### config.mk
export PLATFORM = ihp-sg13g2
export DESIGN_NAME = uart_rx
export DESIGN_NICKNAME = d
export VERILOG_FILES = /design/src/rtl/uart_rx_pkg.sv /design/src/rtl/uart_sync2.sv /design/src/rtl/uart_rx.sv
export SDC_FILE = /design/constraint.sdc
export NUM_CORES = 1
export LEC_CHECK = 0
export ABC_AREA = 0
export BUFFER_PORTS_ARGS = -buffer_cell sg13g2_buf_4
export CAP_MARGIN = 20
export CORE_MARGIN = 24
export CORE_UTILIZATION = 50
export DETAILED_ROUTE_END_ITERATION = 8
export PLACE_DENSITY_LB_ADDON = 0.3
export SLEW_MARGIN = 20
export SYNTH_ARGS = -nofsm -noshare
export SYNTH_HDL_FRONTEND = slang
export SYNTH_SLANG_ARGS = --single-unit
export TNS_END_PERCENT = 10
### constraint.sdc
create_clock -name clk -period 3.05 [get_ports clk]
set_input_delay 0.305 -clock clk [delete_from_list [all_inputs] [get_ports clk]]
set_output_delay 0.305 -clock clk [all_outputs]
set_load 0.02 [all_outputs]
### src/rtl/uart_rx_pkg.sv
// Shared definitions for the UART receive path: frame geometry, FSM states,
// and a counter-width helper.
package uart_rx_pkg;

    localparam int unsigned UartDataBits = 8;

    typedef enum logic [2:0] {
        StIdle  = 3'd0,
        StStart = 3'd1,
        StData  = 3'd2,
        StStop  = 3'd3,
        StBreak = 3'd4
    } rx_state_e;

    // Keep at least one bit, even for degenerate divider values.
    function automatic int unsigned cnt_width(input int unsigned clks);
        return (clks > 1) ? $clog2(clks) : 1;
    endfunction

endpackage

### src/rtl/uart_sync2.sv
// Generic two-flop synchroniser for an asynchronous input pin; both flops take
// RESET_VAL on reset.
module uart_sync2 #(
    parameter logic RESET_VAL = 1'b1
) (
    input  logic clk,
    input  logic rst,
    input  logic d_i,
    output logic q_o
);

    logic meta_q;
    logic sync_q;

    always_ff @(posedge clk) begin
        if (rst) begin
            meta_q <= RESET_VAL;
            sync_q <= RESET_VAL;
        end else begin
            meta_q <= d_i;
            sync_q <= meta_q;
        end
    end

    assign q_o = sync_q;

endmodule

### src/rtl/uart_rx.sv
// 8N1 UART receiver: synchronises rx, finds the start edge, samples each bit at
// mid-bit and emits one-cycle valid / frame-error strobes.
module uart_rx
    import uart_rx_pkg::*;
#(
    parameter int unsigned CLKS_PER_BIT = 16
) (
    input  logic                    clk,
    input  logic                    rst,
    input  logic                    rx,
    output logic [UartDataBits-1:0] rx_data,
    output logic                    rx_valid,
    output logic                    rx_frame_err,
    output logic                    rx_busy
);

    localparam int unsigned     CntW    = cnt_width(CLKS_PER_BIT);
    localparam logic [CntW-1:0] HalfCnt = CntW'(CLKS_PER_BIT / 2);
    localparam logic [CntW-1:0] LastCnt = CntW'(CLKS_PER_BIT - 1);
    localparam logic [CntW-1:0] CntOne  = CntW'(1);

    logic                    rx_s;
    rx_state_e               state_q;
    logic [CntW-1:0]         cnt_q;
    logic [2:0]              bidx_q;
    logic [UartDataBits-1:0] shift_q;
    logic [UartDataBits-1:0] data_q;
    logic                    valid_q;
    logic                    ferr_q;

    uart_sync2 #(
        .RESET_VAL (1'b1)
    ) u_sync (
        .clk (clk),
        .rst (rst),
        .d_i (rx),
        .q_o (rx_s)
    );

    always_ff @(posedge clk) begin
        if (rst) begin
            state_q <= StIdle;
            cnt_q   <= '0;
            bidx_q  <= '0;
            shift_q <= '0;
            data_q  <= '0;
            valid_q <= 1'b0;
            ferr_q  <= 1'b0;
        end else begin
            valid_q <= 1'b0;
            ferr_q  <= 1'b0;
            unique case (state_q)
                StIdle: begin
                    // The first low sample is already sample 0 of the start bit.
                    if (!rx_s) begin
                        state_q <= StStart;
                        cnt_q   <= CntOne;
                    end
                end
                StStart: begin
                    if (cnt_q == HalfCnt) begin
                        cnt_q <= '0;
                        if (!rx_s) begin
                            state_q <= StData;
                            bidx_q  <= '0;
                        end else begin
                            state_q <= StIdle;
                        end
                    end else begin
                        cnt_q <= cnt_q + CntOne;
                    end
                end
                StData: begin
                    if (cnt_q == LastCnt) begin
                        shift_q[bidx_q] <= rx_s;
                        cnt_q           <= '0;
                        if (bidx_q == 3'd7) begin
                            state_q <= StStop;
                        end else begin
                            bidx_q <= bidx_q + 3'd1;
                        end
                    end else begin
                        cnt_q <= cnt_q + CntOne;
                    end
                end
                StStop: begin
                    if (cnt_q == LastCnt) begin
                        cnt_q <= '0;
                        if (rx_s) begin
                            data_q  <= shift_q;
                            valid_q <= 1'b1;
                            state_q <= StIdle;
                        end else begin
                            ferr_q  <= 1'b1;
                            state_q <= StBreak;
                        end
                    end else begin
                        cnt_q <= cnt_q + CntOne;
                    end
                end
                StBreak: begin
                    // A held-low line must not look like a stream of start bits.
                    if (rx_s) begin
                        state_q <= StIdle;
                    end
                end
                default: begin
                    state_q <= StIdle;
                end
            endcase
        end
    end

    assign rx_data      = data_q;
    assign rx_valid     = valid_q;
    assign rx_frame_err = ferr_q;
    assign rx_busy      = (state_q != StIdle);

endmodule
==> reports/results.tsv, run 1 <==
stage	metric	value	unit
run_status	status	complete, no violations	
setup_path	Crit Path Max Fanout	8	
layout	layout-stage area growth over the synthesis result	17.3	%
die	TAP cells	0	
drt	Metal4 WL	244	um
cts	cts bufs inserted	9	
cts	H-tree depth	3	
timing	Max Slew Vio Count	0	
timing	setup_tns	0	ns
worst_hold_path	Worst Hold End	rx_frame_err	
timing	Slew headroom	82.7	%
cts	# clock sinks	30	
setup_path	Crit path max-delay family	simple AND/OR/NAND/NOR gates	
timing	post-route clock period utilization	49.7	%
placed_design	post-DP HPWL	3.73	mm
setup_path	Setup crit start kind	register	
yosys	Yosys top cell area share	51.6	%
worst_hold_path	Hold Crit Depth	2	
placed_design	post-placement cell area	3200	um2
die	Cell Rows	19	
yosys	synth unique cells	31	
layout	final core utilization	61.7	%
setup_path	Register-to-Register Setup Slack	1.54	ns
layout	layout cell share with drive strength beyond 1	11.9	%
timing	Hold Violations, Final	0	
yosys	register bit total from synthesis	30	
global_route	first-pass GRT wire length	7.97	mm
cts	post-CTS setup buffers	0	
yosys	post-synthesis simple-gate area fraction	29.3	%
cts	Worst-path clk slew	0.04	ns
global_route	vias in the first global route	1369	
cts	CTS tree	done	
placed_design	GP Congestion	0.494	
power_and_ir_drop	Leak	144	nW
global_route	initial antenna violation count	0	
timing	RSZ-0062 raised after global routing	no	
drt	WL final	4.62	mm
setup_path	Critical Path RT	3.15	ns
cts	post-CTS sizing	0	
yosys	sequential area share after synthesis	51.6	%
die	core area	5410	um2
cts	clock buffer depth	2	
setup_path	CP bufs+invs	0	
drt	via count	1327	
drt	WL/cell	20.4	um
timing	clk_skew	0.00403	ns
yosys	largest family of logic cells by synthesized area	simple AND/OR/NAND/NOR gates	
yosys	XOR/XNOR Fraction of Synth Area	0.509	%
layout	Finished Layout Cells	227	
die	IO Count	14	
timing	Period minus WS final	1.51	ns
drt	Metal3 wire len	2.03	mm
timing	Final setup viols	0	
yosys	synthesized area	2850	um2
power_and_ir_drop	PwrDens	283	nW/um2
setup_path	slowest CP cell	nand4_1	
layout	final instance area	3340	um2
yosys	largest cells by area after synthesis	dfrbpq_1 52%, nand2_1 9.2%, a21oi_1 6.0%	
setup_path	WP data arrival	1.62	ns
drt	WL Metal2	2.35	mm
global_route	largest net degree at the start of global routing	9	
setup_path	worst r2r src	cnt_q[1]	
die	DIE WIDTH	124	um
cts	CTS Root Cell	buf_4	
worst_hold_path	min-delay src	rst	
setup_path	worst r2r dst	shift_q[3]	
timing	max-fanout violation count	0	
yosys	area leader, netlist	dfrbpq_1	
layout	most common cell after layout, fill and taps aside	nand2_1	
die	Die Area	15300	um2
yosys	syn avg cell area	16.3	um2
setup_path	max incr delay on CP	0.39	ns
layout	Antenna diodes	0	
global_route	GR Overflow Total	0	
cts	clock latency on the worst-skew pair	0.22	ns
run	max-cap violations	0	
timing	actual slew at the worst max-slew pin	0.434	ns
setup_path	FF-to-FF path depth	5	
worst_hold_path	Hold WC Path Type	in -> reg	
drt	Initial DRT Pass Iterations	4	
die	Starting Density	52.7	%
yosys	post-synthesis mux area share	2.55	%
drt	drt first-iter violations	117	
yosys	post-synthesis compound-gate area fraction	10.7	%
yosys	yosys warns	1	
setup_path	CP Cell Sequence	nand4_1 > nor4_2 > nand3_1 > mux2_1 > and2_1	
yosys	cells after synthesis	175	
setup_path	worst setup path category	reg -> reg	
power_and_ir_drop	VDD IR max	2.17	mV
drt	# DRC	0	
layout	commonest non-fill, non-tap cells in the layout	36 x nand2_1, 30 x dfrbpq_1, 30 x tiehi, 22 x buf_4, 19 x a21oi_1	
layout	Layout fillers	287	
global_route	gr usage total	4.57	%
placed_design	Post-Place Cells	216	
layout	nets@finish	230	
cts	cts-stage hold buffer count	0	
drt	DRT antenna net count	0	
die	Die Y	124	um
timing	FMAX	660	MHz
drt	Vias/cell	5.85	
setup_path	nature of the critical path endpoint	register	
power_and_ir_drop	PnR Total Power	0.945	mW
placed_design	# port buffers	13	
-- Yosys cell counts --
cell type  count
or4_2          1
nor3_1         8
mux2_1         4
a221oi_1       4
o21ai_1        3
buf_4          1
nor4_1         2
and2_1         2
or2_1          4
nand3_1       12
buf_1          5
buf_2          1
dfrbpq_1      30
buf_8          2
nor3_2         1
inv_1          7
a21oi_1       19
nor4_2         2
nand4_1        5
xnor2_1        1
a21o_1         2
nor2b_1        5
and4_1         1
and3_1         1
nand2b_2       1
nand2_1       36
tiehi          1
or4_1          1
a22oi_1        2
nand2b_1       3
nor2_1         8
-- power by group --
part | total (mW) | internal (mW) | switching (mW)
clock | 0.196 | 0.109 | 0.0861
sequential | 0.579 | 0.560 | 0.0198
combinational | 0.170 | 0.0667 | 0.103
total | 0.945 | 0.736 | 0.209
-- kinds of logic after synthesis --
kind of cell | count (synthesis)
AO/OA/AOI/OAI | 30
XOR/XNOR | 1
buffers and inverters | 16
flip-flops | 30
multiplexers | 4
other | 1
AND/OR/NAND/NOR | 93
-- flip-flops by register name, summed over array words and instances, names as in the netlist --
register / cells
state_q: 3
bidx_q: 3
u_sync.meta_q: 1
u_sync.q_o: 1
shift_q: 8
rx_frame_err: 1
rx_valid: 1
rx_data: 8
cnt_q: 4
-- metal layers --
metal | part of all wire (%) | global-route usage [%]
Metal5 | 0 | 0
Metal4 | 5.3 | 0.150
Metal3 | 44 | 6.96
Metal2 | 51 | 11.8
-- how the worst max path moves through the flow --
| stage | cells after the start | to | startpoint |
|---|---|---|---|
| 3_3_place_gp | 5 | shift_q[3] | cnt_q[1] |
| 2_1_floorplan | 5 | bidx_q[2] | state_q[1] |
| 3_5_place_dp | 5 | shift_q[3] | cnt_q[1] |
| 4_1_cts | 5 | shift_q[3] | cnt_q[1] |
| 6_report | 5 | shift_q[3] | cnt_q[1] |
| 5_1_grt | 5 | shift_q[3] | cnt_q[1] |
-- through the flow --
stage	hold WS (ns)	worst slack (ns)
global route	0.251	1.38
finish	0.265	1.54
floorplan	0.266	1.90
global placement	0.276	1.64
detailed placement	0.280	1.57
CTS	0.265	1.56
-- area by class of cell --
class,count,area [um2],share of cell area (%)
Clock buffer,9,131,3.91
Clock inverter,2,10.9,0.326
Inverter,7,38.1,1.14
Multi-Input combinational cell,128,1230,36.8
Sequential cell,30,1470,44.0
Tie cell,30,218,6.51
Timing Repair Buffer,21,247,7.38
(Power assumes the default switching activity.)
==> run 2: changes to the inputs <==
==> constraint.sdc (replaced) <==
create_clock -name clk -period 1.5 [get_ports clk]
set_input_delay 0.15 -clock clk [delete_from_list [all_inputs] [get_ports clk]]
set_output_delay 0.15 -clock clk [all_outputs]
set_load 0.02 [all_outputs]
==> run 2 against run 1 <==
- total power grew 100%
- combinational power rose by 100%
- sequential power rose by 100%
- clock power rose by 110%
- clock skew rose by 0.0030 ns
- die area did not move
- hold slack worse by 0.15 ns
- worst setup slack worse by 1.4 ns
- critical path type unchanged
- critical endpoint is now bidx_q[2]
==> reports/results.tsv, run 2 (synthesis gave the netlist of run 1 again) <==
stage	metric	value	unit	change
run_status	status	complete, no violations		
layout	layout cell share with drive strength beyond 1	11.6	%	-0.26 points
layout	most common cell after layout, fill and taps aside	nand2_1		
timing	FMAX	733	MHz	+11%
global_route	GR Overflow Total	0		unchanged
worst_hold_path	min-delay src	rx		
timing	Hold Violations, Final	0		unchanged
drt	drt first-iter violations	205		+75%
setup_path	Critical Path RT	1.59	ns	-1.56 ns
cts	Worst-path clk slew	0.04	ns	about the same
placed_design	post-placement cell area	3240	um2	+1.1%
setup_path	worst r2r src	state_q[1]		
setup_path	FF-to-FF path depth	5		unchanged
setup_path	Setup crit start kind	register		
setup_path	WP data arrival	1.45	ns	-0.17 ns
worst_hold_path	Worst Hold End	u_sync.meta_q		
setup_path	worst setup path category	reg -> reg		
setup_path	Crit Path Max Fanout	8		unchanged
timing	Max Slew Vio Count	0		unchanged
layout	Antenna diodes	0		unchanged
die	DIE WIDTH	124	um	unchanged
die	Die Y	124	um	unchanged
run	max-cap violations	0		unchanged
timing	Final setup viols	0		unchanged
timing	actual slew at the worst max-slew pin	0.349	ns	-0.0852 ns
timing	setup_tns	0	ns	unchanged
global_route	first-pass GRT wire length	7.84	mm	-1.6%
placed_design	# port buffers	13		unchanged
timing	Slew headroom	86.1	%	+3.4 points
drt	DRT antenna net count	0		unchanged
cts	cts bufs inserted	9		unchanged
global_route	initial antenna violation count	0		unchanged
layout	layout-stage area growth over the synthesis result	18.5	%	
drt	Vias/cell	5.85		about the same
die	Starting Density	52.7	%	unchanged
setup_path	Register-to-Register Setup Slack	0.14	ns	-1.40 ns
timing	Period minus WS final	1.36	ns	-0.151 ns
worst_hold_path	Hold Crit Depth	2		unchanged
setup_path	nature of the critical path endpoint	register		
drt	WL final	4.76	mm	+2.9%
setup_path	Critical Path Start	state_q[1]		
drt	# DRC	0		unchanged
layout	final instance area	3380	um2	+1.1%
setup_path	worst r2r dst	bidx_q[2]		
power_and_ir_drop	Leak	143	nW	-0.44%
timing	max-fanout violation count	0		unchanged
global_route	gr usage total	4.54	%	-0.033 points
cts	# clock sinks	30		unchanged
die	Cell Rows	19		unchanged
cts	H-tree depth	3		unchanged
cts	post-CTS sizing	0		unchanged
drt	Initial DRT Pass Iterations	4		unchanged
cts	post-CTS setup buffers	0		unchanged
cts	cts-stage hold buffer count	0		unchanged
placed_design	post-DP HPWL	3.61	mm	-3.2%
die	TAP cells	0		unchanged
die	Die Area	15300	um2	unchanged
drt	via count	1357		+2.3%
global_route	vias in the first global route	1364		-0.37%
placed_design	GP Congestion	0.483		-2.2%
cts	CTS Root Cell	buf_4		
worst_hold_path	Hold WC Path Type	in -> reg		
die	core area	5410	um2	unchanged
cts	clock latency on the worst-skew pair	0.22	ns	about the same
timing	RSZ-0062 raised after global routing	no		
cts	CTS tree	done		
die	IO Count	14		unchanged
timing	post-route clock period utilization	90.9	%	+41 points
layout	nets@finish	235		+2.2%
power_and_ir_drop	PwrDens	572	nW/um2	+100%
timing	clk_skew	0.00700	ns	+0.00297 ns
power_and_ir_drop	VDD IR max	5.72	mV	+160%
global_route	largest net degree at the start of global routing	9		unchanged
layout	commonest non-fill, non-tap cells in the layout	36 x nand2_1, 30 x dfrbpq_1, 30 x tiehi, 22 x buf_4, 19 x a21oi_1		
cts	clock buffer depth	2		unchanged
drt	WL/cell	20.5	um	+0.72%
## run 2: power by group
part | switching [mW] | internal (mW)
Sequential | 0.0389 | 1.14
Combinational | 0.207 | 0.136
Clock | 0.190 | 0.223
Total | 0.436 | 1.50
## run 2: how the worst max path moves through the flow
stage / cells after the start / endpoint
finish: 5 / bidx_q[2]
global route: 5 / bidx_q[2]
CTS: 5 / rx_data[2]
detailed placement: 5 / bidx_q[2]
global placement: 5 / bidx_q[2]
floorplan: 5 / bidx_q[2]
## run 2: area by class of cell
type	instances	area [um2]
Clock buffer	9	131
Fill cell	276	2030
Tie cell	30	218
Multi-Input combinational cell	128	1230
Inverter	7	38.1
Clock inverter	2	10.9
Sequential cell	30	1470
Timing Repair Buffer	26	283
## run 2: metrics by stage
step | hold WS [ns] | power, mW | setup slack [ns] | util, % | std cells
floorplan | 0.255 | 1.44 | 0.346 | - | 204
global placement | 0.273 | 1.51 | 0.266 | 59.8 | 221
detailed placement | 0.274 | 1.52 | 0.149 | 59.8 | 221
CTS | 0.109 | 1.94 | 0.153 | 62.4 | 232
global route | 0.0947 | 2.02 | 0.0136 | 62.4 | 232
finish | 0.113 | 1.93 | 0.136 | 62.4 | 232
## run 2: worst max-delay path: stages, from the launching register on
cell and delay, ns:
dfrbpq_1 0.26, nor2b_1 0.21, nand3_1 0.12, a221oi_1 0.33
mux2_1 0.24, a21oi_1 0.08
## run 2: routing by layer
metal   global-route usage, %  wire length, um  share of wire (%)  vias up
Metal1                      -                -                  -      715
Metal5                      0                0                  0        -
Metal3                   7.02             2020                 42       31
Metal4                      0              106                2.2        0
Metal2                   11.7             2630                 55      611
